**config.mk**
```make
export PLATFORM = ihp-sg13g2
export DESIGN_NAME = uart_rx_frame
export DESIGN_NICKNAME = d
export VERILOG_FILES = /design/src/rtl/uart_pkg.sv /design/src/rtl/uart_sync2.sv /design/src/rtl/uart_rx_frame.sv
export SDC_FILE = /design/constraint.sdc
export NUM_CORES = 1
export LEC_CHECK = 0
export BUFFER_PORTS_ARGS = -buffer_cell sg13g2_buf_2
export CELL_PAD_IN_SITES_DETAIL_PLACEMENT = 0
export CELL_PAD_IN_SITES_GLOBAL_PLACEMENT = 1
export CORE_AREA = 35 35 119 122
export DETAILED_ROUTE_END_ITERATION = 16
export DIE_AREA = 0 0 154 157
export PLACE_DENSITY_LB_ADDON = 0.25
export SLEW_MARGIN = 20
export SYNTH_ARGS = -nofsm -noshare
export SYNTH_HDL_FRONTEND = slang
export SYNTH_SLANG_ARGS = --single-unit
```
**constraint.sdc**
```tcl
create_clock -name clk -period 2.04 [get_ports clk]
set_clock_uncertainty 0.15 [all_clocks]
set_input_delay 0.306 -clock clk [delete_from_list [all_inputs] [get_ports clk]]
set_output_delay 0.306 -clock clk [all_outputs]
set_load 0.03 [all_outputs]
```
**src/rtl/uart_pkg.sv**
```systemverilog
// Shared UART types and sizing, used by the receiver and the transmitter blocks.
package uart_pkg;

  localparam int UART_DATA_W      = 8;
  localparam int UART_SYNC_STAGES = 2;

  typedef enum logic [2:0] {
    IDLE,
    START,
    DATA,
    PARITY,
    STOP,
    BREAK
  } uart_rx_st_t;

endpackage

```
**src/rtl/uart_sync2.sv**
```systemverilog
// Flop-chain synchronizer for an asynchronous single-bit input, with a selectable reset value.
module uart_sync2
  import uart_pkg::*;
#(
  parameter logic RST_VAL = 1'b1
) (
  input  logic clk,
  input  logic rst,
  input  logic d,
  output logic q
);

  logic [UART_SYNC_STAGES-1:0] ff;

  always_ff @(posedge clk) begin
    if (rst) begin
      ff <= {UART_SYNC_STAGES{RST_VAL}};
    end else begin
      ff <= {ff[UART_SYNC_STAGES-2:0], d};
    end
  end

  assign q = ff[UART_SYNC_STAGES-1];

endmodule

```
**src/rtl/uart_rx_frame.sv**
```systemverilog
// UART receiver: start, 8 data bits MSB-first, optional even parity, stop; one-cycle byte strobe.
// Define UART_RX_PARITY_EN to include the parity bit; otherwise frames are start+8+stop and rx_perr is 0.
//
// state  | meaning
// IDLE   | line idle, waiting for a low level
// START  | start bit seen, re-check at half a bit to reject glitches
// DATA   | sampling 8 data bits at bit centres
// PARITY | sampling the even-parity bit
// STOP   | sampling the stop bit, byte delivered on the next cycle
// BREAK  | stop bit was low, waiting for the line to return high
module uart_rx_frame
  import uart_pkg::*;
#(
  parameter int CLKS_PER_BIT = 868
) (
  input  logic                   clk,
  input  logic                   rst,
  input  logic                   uart_rx,
  output logic [UART_DATA_W-1:0] rx_data,
  output logic                   rx_vld,
  output logic                   rx_perr,
  output logic                   rx_ferr,
  output logic                   rx_busy
);

  localparam int CNT_W = $clog2(CLKS_PER_BIT);
  localparam int BIT_W = $clog2(UART_DATA_W);
  localparam logic [CNT_W-1:0] CNT_LAST = CNT_W'(CLKS_PER_BIT - 1);
  localparam logic [CNT_W-1:0] CNT_HALF = CNT_W'(CLKS_PER_BIT / 2 - 1);
  localparam logic [BIT_W-1:0] BIT_LAST = BIT_W'(UART_DATA_W - 1);

  logic                   rxs;
  uart_rx_st_t            state, state_nxt;
  logic [CNT_W-1:0]       cnt, cnt_nxt;
  logic [BIT_W-1:0]       bit_cnt, bit_cnt_nxt;
  logic [UART_DATA_W-1:0] shift, shift_nxt;
  logic [UART_DATA_W-1:0] rx_data_nxt;
  logic                   rx_vld_nxt, rx_perr_nxt, rx_ferr_nxt;
  logic                   bit_tick;
`ifdef UART_RX_PARITY_EN
  logic                   perr_q, perr_nxt;
`endif

  uart_sync2 #(
    .RST_VAL(1'b1)
  ) u_sync (
    .clk(clk),
    .rst(rst),
    .d  (uart_rx),
    .q  (rxs)
  );

  assign bit_tick = (cnt == CNT_LAST);
  assign rx_busy  = (state != IDLE);

  always_comb begin
    state_nxt   = state;
    cnt_nxt     = bit_tick ? '0 : cnt + CNT_W'(1);
    bit_cnt_nxt = bit_cnt;
    shift_nxt   = shift;
    rx_data_nxt = rx_data;
    rx_vld_nxt  = 1'b0;
    rx_perr_nxt = rx_perr;
    rx_ferr_nxt = rx_ferr;
`ifdef UART_RX_PARITY_EN
    perr_nxt    = perr_q;
`endif
    case (state)
      IDLE: begin
        cnt_nxt = '0;
        if (!rxs) begin
          state_nxt   = START;
          bit_cnt_nxt = '0;
        end
      end
      START: begin
        if (cnt == CNT_HALF) begin
          cnt_nxt   = '0;
          state_nxt = rxs ? IDLE : DATA;
        end
      end
      DATA: begin
        if (bit_tick) begin
          shift_nxt   = {shift[UART_DATA_W-2:0], rxs};
          bit_cnt_nxt = bit_cnt + BIT_W'(1);
          if (bit_cnt == BIT_LAST) begin
`ifdef UART_RX_PARITY_EN
            state_nxt = PARITY;
`else
            state_nxt = STOP;
`endif
          end
        end
      end
`ifdef UART_RX_PARITY_EN
      PARITY: begin
        if (bit_tick) begin
          perr_nxt  = rxs ^ (^shift);
          state_nxt = STOP;
        end
      end
`endif
      STOP: begin
        if (bit_tick) begin
          // Byte is delivered even on a framing error; the flags tell the decoder.
          rx_vld_nxt  = 1'b1;
          rx_data_nxt = shift;
          rx_ferr_nxt = ~rxs;
`ifdef UART_RX_PARITY_EN
          rx_perr_nxt = perr_q;
`else
          rx_perr_nxt = 1'b0;
`endif
          state_nxt   = rxs ? IDLE : BREAK;
        end
      end
      BREAK: begin
        cnt_nxt = '0;
        if (rxs) begin
          state_nxt = IDLE;
        end
      end
      default: begin
        state_nxt = IDLE;
      end
    endcase
  end

  always_ff @(posedge clk) begin
    if (rst) begin
      state   <= IDLE;
      cnt     <= '0;
      bit_cnt <= '0;
      shift   <= '0;
      rx_data <= '0;
      rx_vld  <= 1'b0;
      rx_perr <= 1'b0;
      rx_ferr <= 1'b0;
`ifdef UART_RX_PARITY_EN
      perr_q  <= 1'b0;
`endif
    end else begin
      state   <= state_nxt;
      cnt     <= cnt_nxt;
      bit_cnt <= bit_cnt_nxt;
      shift   <= shift_nxt;
      rx_data <= rx_data_nxt;
      rx_vld  <= rx_vld_nxt;
      rx_perr <= rx_perr_nxt;
      rx_ferr <= rx_ferr_nxt;
`ifdef UART_RX_PARITY_EN
      perr_q  <= perr_nxt;
`endif
    end
  end

endmodule

```
==> summary.txt, run 1 <==
Clock sinks: 36
Min Tclk post-route: 1.60 ns
Die H: 157 um
Vias per inst: 5.15
Setup TNS: 0 ns
R2r worst-path depth: 6
Post-route cell area: 3690 um2
Most Crowded Layer GR: Metal2
Slew HR: 85.8%
Nets: 254
CTS Hold Bufs: 0
Vias in the first global route: 1340
RSZ-0062 raised after global routing: no
Metal3 usage in global routing: 4.47%
Root Buffer: buf_4
Post_cts resized: 0
Seq pwr share: 70.7%
#FFs+latches synth: 36
Routing usage on Metal2: 7.39%
Fin. max-slew vios: 0
Status: finished clean
Net Sw Frac: 15.9%
Peak supply drop: 3.68 mV
Critical path class: reg2reg
Layout area overhead: 16.8%
Top cells by count, synth: nand2_1, dfrbpq_1, a21oi_1
Initial DRT Pass Iterations: 4
Hold Fails Final Rpt: 0
CTS max path bufs: 2
Final Power: 1.37 mW
R2r startpoint: cnt[0]
CP required: 2.00 ns
Die width: 154 um
Critical R2R Capture: state[2]
Io pins: 15
FP Rows: 22
Startpoint Class: flop
Final core utilization: 53.2%
P_int: 1.15 mW
P per Cell Area: 370 nW/um2
CTS tree: done
CORE AREA: 6950 um2
Pin count of the biggest net entering global routing: 9
H-tree levels: 3
Final setup fails: 0
Post-Synthesis Cells: 191
DR iter-0 viols: 52
Clk pwr share: 24.5%
GRT Overall Usage: 2.88%
Routed wire per std cell: 19.4 um
Max-Cap Viols: 0
Starting density of the core: 45.5%
Worst R2R Setup Slack: 0.44 ns
Tap Count: 0
Final period util: 78.3%
Area contributors post-synth: dfrbpq_1, nand2_1, a21oi_1, nor2_1, xnor2_1
# Post-CTS Setup Buffers: 0
# diodes: 0
Synth cell types: 31
Worst setup EP type: flop
Die ar.: 24200 um2
Worst-path clk slew: 0.04 ns
Mapped Avg Cell Area: 16.5 um2
Combinational Power Share: 4.8%
Cell area after placement: 3540 um2
Sequential area share after synthesis: 55.8%
Synth area leader: dfrbpq_1
Port bufs: 13
CP endpoint: state[2]
Mapped Area: 3160 um2
Worst Tran Pin Value: 0.357 ns
Grt ovf: 0
Syn. warnings: 1
Share of the synthesized area in the top cell type: 55.8%
Vias: 1303
Most frequent cell after synthesis: nand2_1
Min-Delay Path Class: in2reg
Setup crit start: cnt[0]
Critical hold path startpoint: uart_rx
Hold slack: 0.0957 ns
Max-fanout violation count: 0
Sw Pwr: 0.218 mW
Share of layout cells above drive strength 1: 10.7%
Crit path max fanout: 5
Routed Antenna Nets: 0
Remaining DRCs: 0
Final wirelength: 4.92 mm
Inserted Clock Buffers: 9
Static leakage: 213 nW
Ys flop type: dfrbpq_1
Final HPWL from detailed placement: 3.72 mm
GRT Metal4 Usage: 0%
Clock Latency Late Sink: 0.23 ns
Final estimated routing congestion in global placement: 0.466
Crit path DAT: 1.56 ns
Initial antenna violation count: 0
First-pass GRT wire length: 7.69 mm
F_max: 0.626 GHz
[registers in the layout, indices dropped and copies added, names as in the netlist]
name / cells
bit_cnt: 3
rx_data: 8
rx_ferr: 1
cnt: 10
u_sync.ff: 2
state: 3
rx_vld: 1
shift: 8
[cells by family (layout without fill, tap and decap cells)]
| family | Yosys count | count (layout) | share of synthesized area [%] |
|---|---|---|---|
| flops | 36 | 36 | 55.8 |
| compound gates | 31 | 31 | 9.64 |
| simple gates | 98 | 98 | 26.0 |
| buf+inv | 12 | 39 | 2.47 |
| xor+xnor | 11 | 11 | 5.05 |
| other cells | 2 | 37 | 0.459 |
| mux | 1 | 1 | 0.574 |
[stage by stage]
stage / setup WS (ns) / cells
final: 0.443 / 253
after global routing: 0.375 / 253
after CTS: 0.453 / 253
after detailed placement: 0.469 / 240
after global placement: 0.517 / 240
after floorplan: 0.610 / 226
[layout by cell type, fill, tap and decap left out, types with 4 or more instances in the layout]
cell type	synthesis	layout
nand2_1	45	45
dfrbpq_1	36	36
tiehi	1	36
a21oi_1	23	23
buf_2	0	13
nor2_1	12	12
inv_1	5	9
buf_4	0	9
nand3_1	8	8
buf_1	7	8
xnor2_1	6	6
nor2b_1	5	5
xor2_1	5	5
and2_1	4	4
nand2b_1	4	4
nor3_1	4	4
or2_1	4	4
[per-layer routing]
layer / wire length [um] / vias to the layer above
Metal1: - / 746
Metal2: 2720 / 551
Metal3: 2180 / 6
Metal4: 15 / 0
Metal5: 0 / -
[power by group through the flow]
stage | clock network [mW] | logic [mW] | registers (mW)
after floorplan | 0 | 0.0491 | 0.976
after global placement | 0 | 0.0654 | 0.978
after detailed placement | 0 | 0.0646 | 0.978
after CTS | 0.350 | 0.0652 | 0.966
after global routing | 0.376 | 0.0728 | 0.966
final | 0.335 | 0.0652 | 0.966
[worst max-delay path, cell delays in order (launching register included)]
cell,delay (ns)
dfrbpq_1,0.21
and2_2,0.15
and4_1,0.21
nand2_2,0.11
a221oi_1,0.35
mux2_1,0.24
a21oi_2,0.06
[cell type report]
cell class | count | area (um2)
multi-input cells | 141 | 1300
clock inverters | 4 | 21.8
clock buffers | 9 | 131
repair buffers | 21 | 176
inverters | 5 | 27.2
tie cells | 37 | 269
flip-flops and latches | 36 | 1760
fillers | 408 | 3250
[worst min-delay path by stage]
stage / endpoint / slack (ns) / depth (start not counted)
4_1_cts: u_sync.ff[0] / 0.09 / 2
2_1_floorplan: cnt[0] / 0.12 / 1
3_5_place_dp: u_sync.ff[1] / 0.12 / 1
6_report: u_sync.ff[0] / 0.1 / 2
3_3_place_gp: u_sync.ff[1] / 0.12 / 1
5_1_grt: u_sync.ff[0] / 0.07 / 2
No activity file was read; power rests on OpenSTA's default activity.
==> run 2, diff against run 1 <==
- ABC_AREA: default -> 1
- CORE_AREA: 35 35 119 122 -> 35 35 120 123
- DIE_AREA: 0 0 154 157 -> 0 0 155 158
- clock period: 2.04 -> 1.5 ns (I/O delays scaled with it)
==> run 2 against run 1 <==
  * Wire length up 6.7%
  * Sequential power up 41%
  * Worst hold slack worse by 0.081 ns
  * Critical endpoint is now shift[4]
  * Area after synthesis up 3.3%
  * Non-clock buffer count down 1
  * Critical path depth up 1
  * Highest routed layer unchanged
  * Flip-flop and latch count unchanged
  * Final area up 3.0%
  * Count of clock-buffer cells in the layout unchanged
  * Clock power up 35%
  * First-iteration DRC count up 1.9%
  * Die area up 1.3%
  * Largest cell class unchanged
==> summary.txt, run 2 <==
Status: finished clean
Tap Count: 0
Metal2 WL: 2.73 mm
Ys flop type: dfrbpq_1
Min Tclk post-route: 1.32 ns
Routed Antenna Nets: 0
Min-Delay Path Class: in2reg
Top cells by count, synth: dfrbpq_1, nand2_1, a21oi_1
Routed wire per std cell: 19.2 um
Die ar.: 24500 um2
First-pass GRT wire length: 8.23 mm
Hold Fails Final Rpt: 0
Crit path DAT: 1.27 ns
Syn. warnings: 1
Layout area overhead: 16.5%
P per Cell Area: 547 nW/um2
CP required: 1.45 ns
Port bufs: 13
Most flops, register: cnt
Share of layout cells above drive strength 1: 17.9%
Mapped Area: 3260 um2
Starting density of the core: 46.2%
Most frequent cells in the layout: dfrbpq_1, tiehi, nand2_1, inv_1, a21oi_1
Remaining DRCs: 0
Initial DRT Pass Iterations: 4
# diodes: 0
Nets: 274
CTS tree: done
# Post-CTS Setup Buffers: 0
Pin count of the biggest net entering global routing: 9
Post-Synthesis Cells: 209
Vias in the first global route: 1458
Worst setup EP type: flop
DR iter-0 viols: 53
Final setup fails: 0
F_max: 0.759 GHz
Max-fanout violation count: 0
Die width: 155 um
Setup TNS: 0 ns
Clock sinks: 36
Crit path max fanout: 8
Slew HR: 91.9%
Worst-path clk slew: 0.04 ns
Critical path class: reg2reg
R2r worst-path depth: 7
Vias: 1372
Hold path cells: 2
Final HPWL from detailed placement: 4.06 mm
Hold slack: 0.0149 ns
Max-Cap Viols: 0
R2r startpoint: state[2]
Post_cts resized: 0
RSZ-0062 raised after global routing: no
Die H: 158 um
Worst Tran Pin Value: 0.204 ns
Clock Latency Late Sink: 0.22 ns
Synth cell types: 27
FF+latch area: 1760 um2
Largest register FFs: 10
Final estimated routing congestion in global placement: 0.472
Area contributors post-synth: dfrbpq_1, a21oi_1, o21ai_1, nand2_1, nor2_1
Startpoint Class: flop
Multi-input logic area: 1270 um2
GRT Overall Usage: 3.05%
FILL cells: 424
CTS Hold Bufs: 0
H-tree levels: 3
Sequential area share after synthesis: 54.0%
Inserted Clock Buffers: 9
Root Buffer: buf_4
Share of the synthesized area in the top cell type: 54.0%
Final core utilization: 53.8%
Static leakage: 215 nW
FP Rows: 22
Final period util: 87.8%
Io pins: 15
Synth area leader: dfrbpq_1
Setup crit start: state[2]
Mapped Avg Cell Area: 15.6 um2
Routed wl Metal3: 2.47 mm
Fin. max-slew vios: 0
Vias per inst: 5.03
Final wirelength: 5.25 mm
Regs by FF count: cnt x10, rx_data x8, shift x8
Peak supply drop: 2.54 mV
CTS max path bufs: 2
Critical hold path startpoint: rst
Grt ovf: 0
Metal4 WL: 48 um
Most frequent cell after synthesis: dfrbpq_1
Initial antenna violation count: 0
#FFs+latches synth: 36
CORE AREA: 7070 um2
-- run 2: cell types whose count changed in the layout (fill, tap and decap cells not counted), sizes merged, moves of 3 or more --
cell / change
inv: +22
o21ai: +19
nand2: -12
nor2: +11
xnor2: -5
or2: -4
xor2: -4
a21o: -3
and2: -3
nand3: +3
nor3: +3
-- run 2: worst max-delay path, cell delays in order, from the launching register on --
cell and delay (ns):
dfrbpq_1 0.23, nor2_1 0.17, nand2_1 0.15, nor2_2 0.13, inv_4 0.05, buf_1 0.14, o21ai_1 0.13, a21oi_1 0.05
-- run 2: cells by family after synthesis --
family,after synthesis,synth area share (%)
other,2,0.445
XOR/XNOR,2,0.889
flip-flops,36,54.0
AO/OA/AOI/OAI,44,12.3
AND/OR/NAND/NOR,94,25.7
buffers and inverters,31,6.67
-- run 2: worst paths after layout --
kind / end / slack, ns
hold reg to reg: u_sync.ff[1] / 0.12
setup reg to reg: shift[4] / 0.18
setup / recovery: shift[4] / 0.18
hold / removal: state[2] / 0.01
-- run 2: where the power goes --
group | total (mW) | internal (mW) | switching (mW)
registers | 1.36 | 1.34 | 0.0241
clock network | 0.453 | 0.228 | 0.225
logic | 0.263 | 0.0939 | 0.169
-- run 2: final cells by class --
cell class,count,share of cell area [%]
sequential,36,46.4
multi-input combinational,140,33.3
inverter,27,4.53
clock inverter,4,0.573
timing repair buffer,20,4.68
tie,37,7.06
clock buffer,9,3.44
-- run 2: stage by stage --
| step | setup slack, ns | total power [mW] | instance area (um2) | instances |
|---|---|---|---|---|
| CTS | 0.188 | 2.09 | 3790 | 272 |
| floorplan | 0.337 | 1.58 | 3520 | 244 |
| finish | 0.183 | 2.08 | 3800 | 273 |
| global route | 0.0673 | 2.16 | 3800 | 273 |
| global placement | 0.243 | 1.64 | 3630 | 259 |
| detailed placement | 0.207 | 1.64 | 3630 | 259 |
-- run 2: routing by layer --
layer   track usage [%]  part of all wire (%)
Metal5                0                     0
Metal4                0                  0.91
Metal3             5.46                    47
Metal2             6.86                    52
==> run 3, diff against run 2 <==
- CORE_AREA: 35 35 120 123 -> 35 35 119 122
- CTS_BUF_LIST: default -> sg13g2_buf_8
- DIE_AREA: 0 0 155 158 -> 0 0 154 157
==> run 3 against run 2 <==
  * Sequential share of layout area shrank 0.87 points
  * Combinational power grew 2%
  * Utilization grew 2.0 points
  * Total power grew 13%
  * Global-route usage grew 0.052 points
  * Flip-flop and latch count is the same
  * Critical path depth grew 1
  * Wire length grew 0.19%
  * Die area shrank 1.3%
  * Non-clock buffer count is the same
  * Final cell count is the same
==> summary.txt, run 3 (synthesized netlist as in run 2, its figures left out) <==
Status: finished clean
Min-Delay Path Class: in2reg
Sw Pwr: 0.459 mW
Final setup fails: 0
Worst setup EP type: flop
Setup TNS: 0 ns
Seq pwr share: 58.3%
Peak supply drop: 4.39 mV
CP required: 1.39 ns
Most flops, register: cnt
GRT Overall Usage: 3.10%
H-tree levels: 3
Final worst slack: 0.202 ns
FILL cells: 429
FP Rows: 22
Max incr delay on CP: 0.23 ns
Tap Count: 0
Max-fanout violation count: 0
Pin count of the biggest net entering global routing: 9
Combinational Power Share: 11.4%
Routed Antenna Nets: 0
Net Sw Frac: 19.6%
Most frequent cells in the layout: dfrbpq_1, tiehi, nand2_1, inv_1, a21oi_1
CTS max path bufs: 2
Vias: 1414
Crit path DAT: 1.19 ns
CTS Hold Bufs: 0
# diodes: 0
Final wirelength: 5.26 mm
Fin. max-slew vios: 0
P per Cell Area: 605 nW/um2
Post-route cell area: 3880 um2
FF+latch area: 1760 um2
Vias in the first global route: 1422
Regs by FF count: cnt x10, rx_data x8, shift x8
RSZ-0062 raised after global routing: no
Static leakage: 201 nW
First-pass GRT wire length: 8.27 mm
CP Cell Sequence: nand2_1 > nor2b_1 > nand2_2 > nor2_2 > inv_4 > buf_1 > o21ai_1 > a21oi_1
Initial DRT Pass Iterations: 4
Slew HR: 91.8%
Post_cts resized: 0
Io pins: 15
Max-Cap Viols: 0
Starting density of the core: 47.0%
Worst-path clk slew: 0.03 ns
F_max: 0.771 GHz
Final estimated routing congestion in global placement: 0.486
Vias per inst: 5.18
CTS tree: done
Cell area after placement: 3640 um2
P_int: 1.89 mW
Remaining DRCs: 0
Die width: 154 um
Clk pwr share: 30.3%
CORE AREA: 6950 um2
Port bufs: 13
Final period util: 86.5%
Layout area overhead: 18.7%
Pre-CTS setup slack: 0.247 ns
Final HPWL from detailed placement: 4.14 mm
Root Buffer: buf_8
Die H: 157 um
DR iter-0 viols: 61
Initial antenna violation count: 0
Clock sinks: 36
Die ar.: 24200 um2
CP max stage cell: dfrbpq_1
Worst Tran Pin Value: 0.206 ns
Startpoint Class: flop
Nets: 274
Multi-input logic area: 1270 um2
Clock Latency Late Sink: 0.17 ns
Largest register FFs: 10
Crit path max fanout: 8
# Post-CTS Setup Buffers: 0
Routed wire per std cell: 19.3 um
Share of layout cells above drive strength 1: 17.9%
Critical path class: reg2reg
Grt ovf: 0
Hold Fails Final Rpt: 0
Inserted Clock Buffers: 9
Min Tclk post-route: 1.30 ns
## run 3: cell types whose count changed in the layout (fill, tap and decap cells not counted)
| cell | before | now |
|---|---|---|
| buf_4 | 9 | 0 |
| buf_8 | 0 | 9 |
| buf_1 | 6 | 7 |
| dlygate4sd3_1 | 1 | 0 |
## run 3: final timing paths
path                                    from  cells after the start  slack [ns]            to
worst min-delay path                     rst                      2        0.07      state[2]
worst min register to register  u_sync.ff[0]                      1        0.12  u_sync.ff[1]
worst max register to register        cnt[5]                      8        0.20      shift[1]
worst max-delay path                  cnt[5]                      8        0.20      shift[1]
## run 3: final cells by class
class	instances	share of cell area [%]
Sequential cell	36	45.5
Multi-Input combinational cell	140	32.7
Tie cell	37	6.93
Clock buffer	9	5.48
Inverter	27	4.45
Timing Repair Buffer	20	4.35
Clock inverter	4	0.562
## run 3: critical path: cells and delay by family, from the launching register on
family | cells | cell delay (ns)
AOI/OAI and AO/OA | 2 | 0.17
buffers and inverters | 2 | 0.17
DFF | 1 | 0.23
and+or+nand+nor | 4 | 0.45
## run 3: metal layers
metal	vias up	global-route usage, %	wire, um
Metal3	31	5.14	2400
Metal5	-	0	0
Metal4	0	0	231
Metal1	791	-	-
Metal2	592	7.52	2630
## run 3: power by group through the flow
stage	Clock, mW	Sequential [mW]	Combinational (mW)
3_5_place_dp	0	1.38	0.265
4_1_cts	0.732	1.37	0.266
5_1_grt	0.767	1.37	0.296
2_1_floorplan	0	1.37	0.206
6_report	0.711	1.37	0.268
3_3_place_gp	0	1.38	0.270
## run 3: stage by stage
step	total power, mW	util, %	hold WS (ns)	std cells
after detailed placement	1.64	52.4	0.110	260
after floorplan	1.58	-	0.103	244
after CTS	2.37	55.8	0.0629	273
after global routing	2.43	55.8	0.0622	273
after global placement	1.65	52.4	0.107	260
final	2.35	55.8	0.0722	273
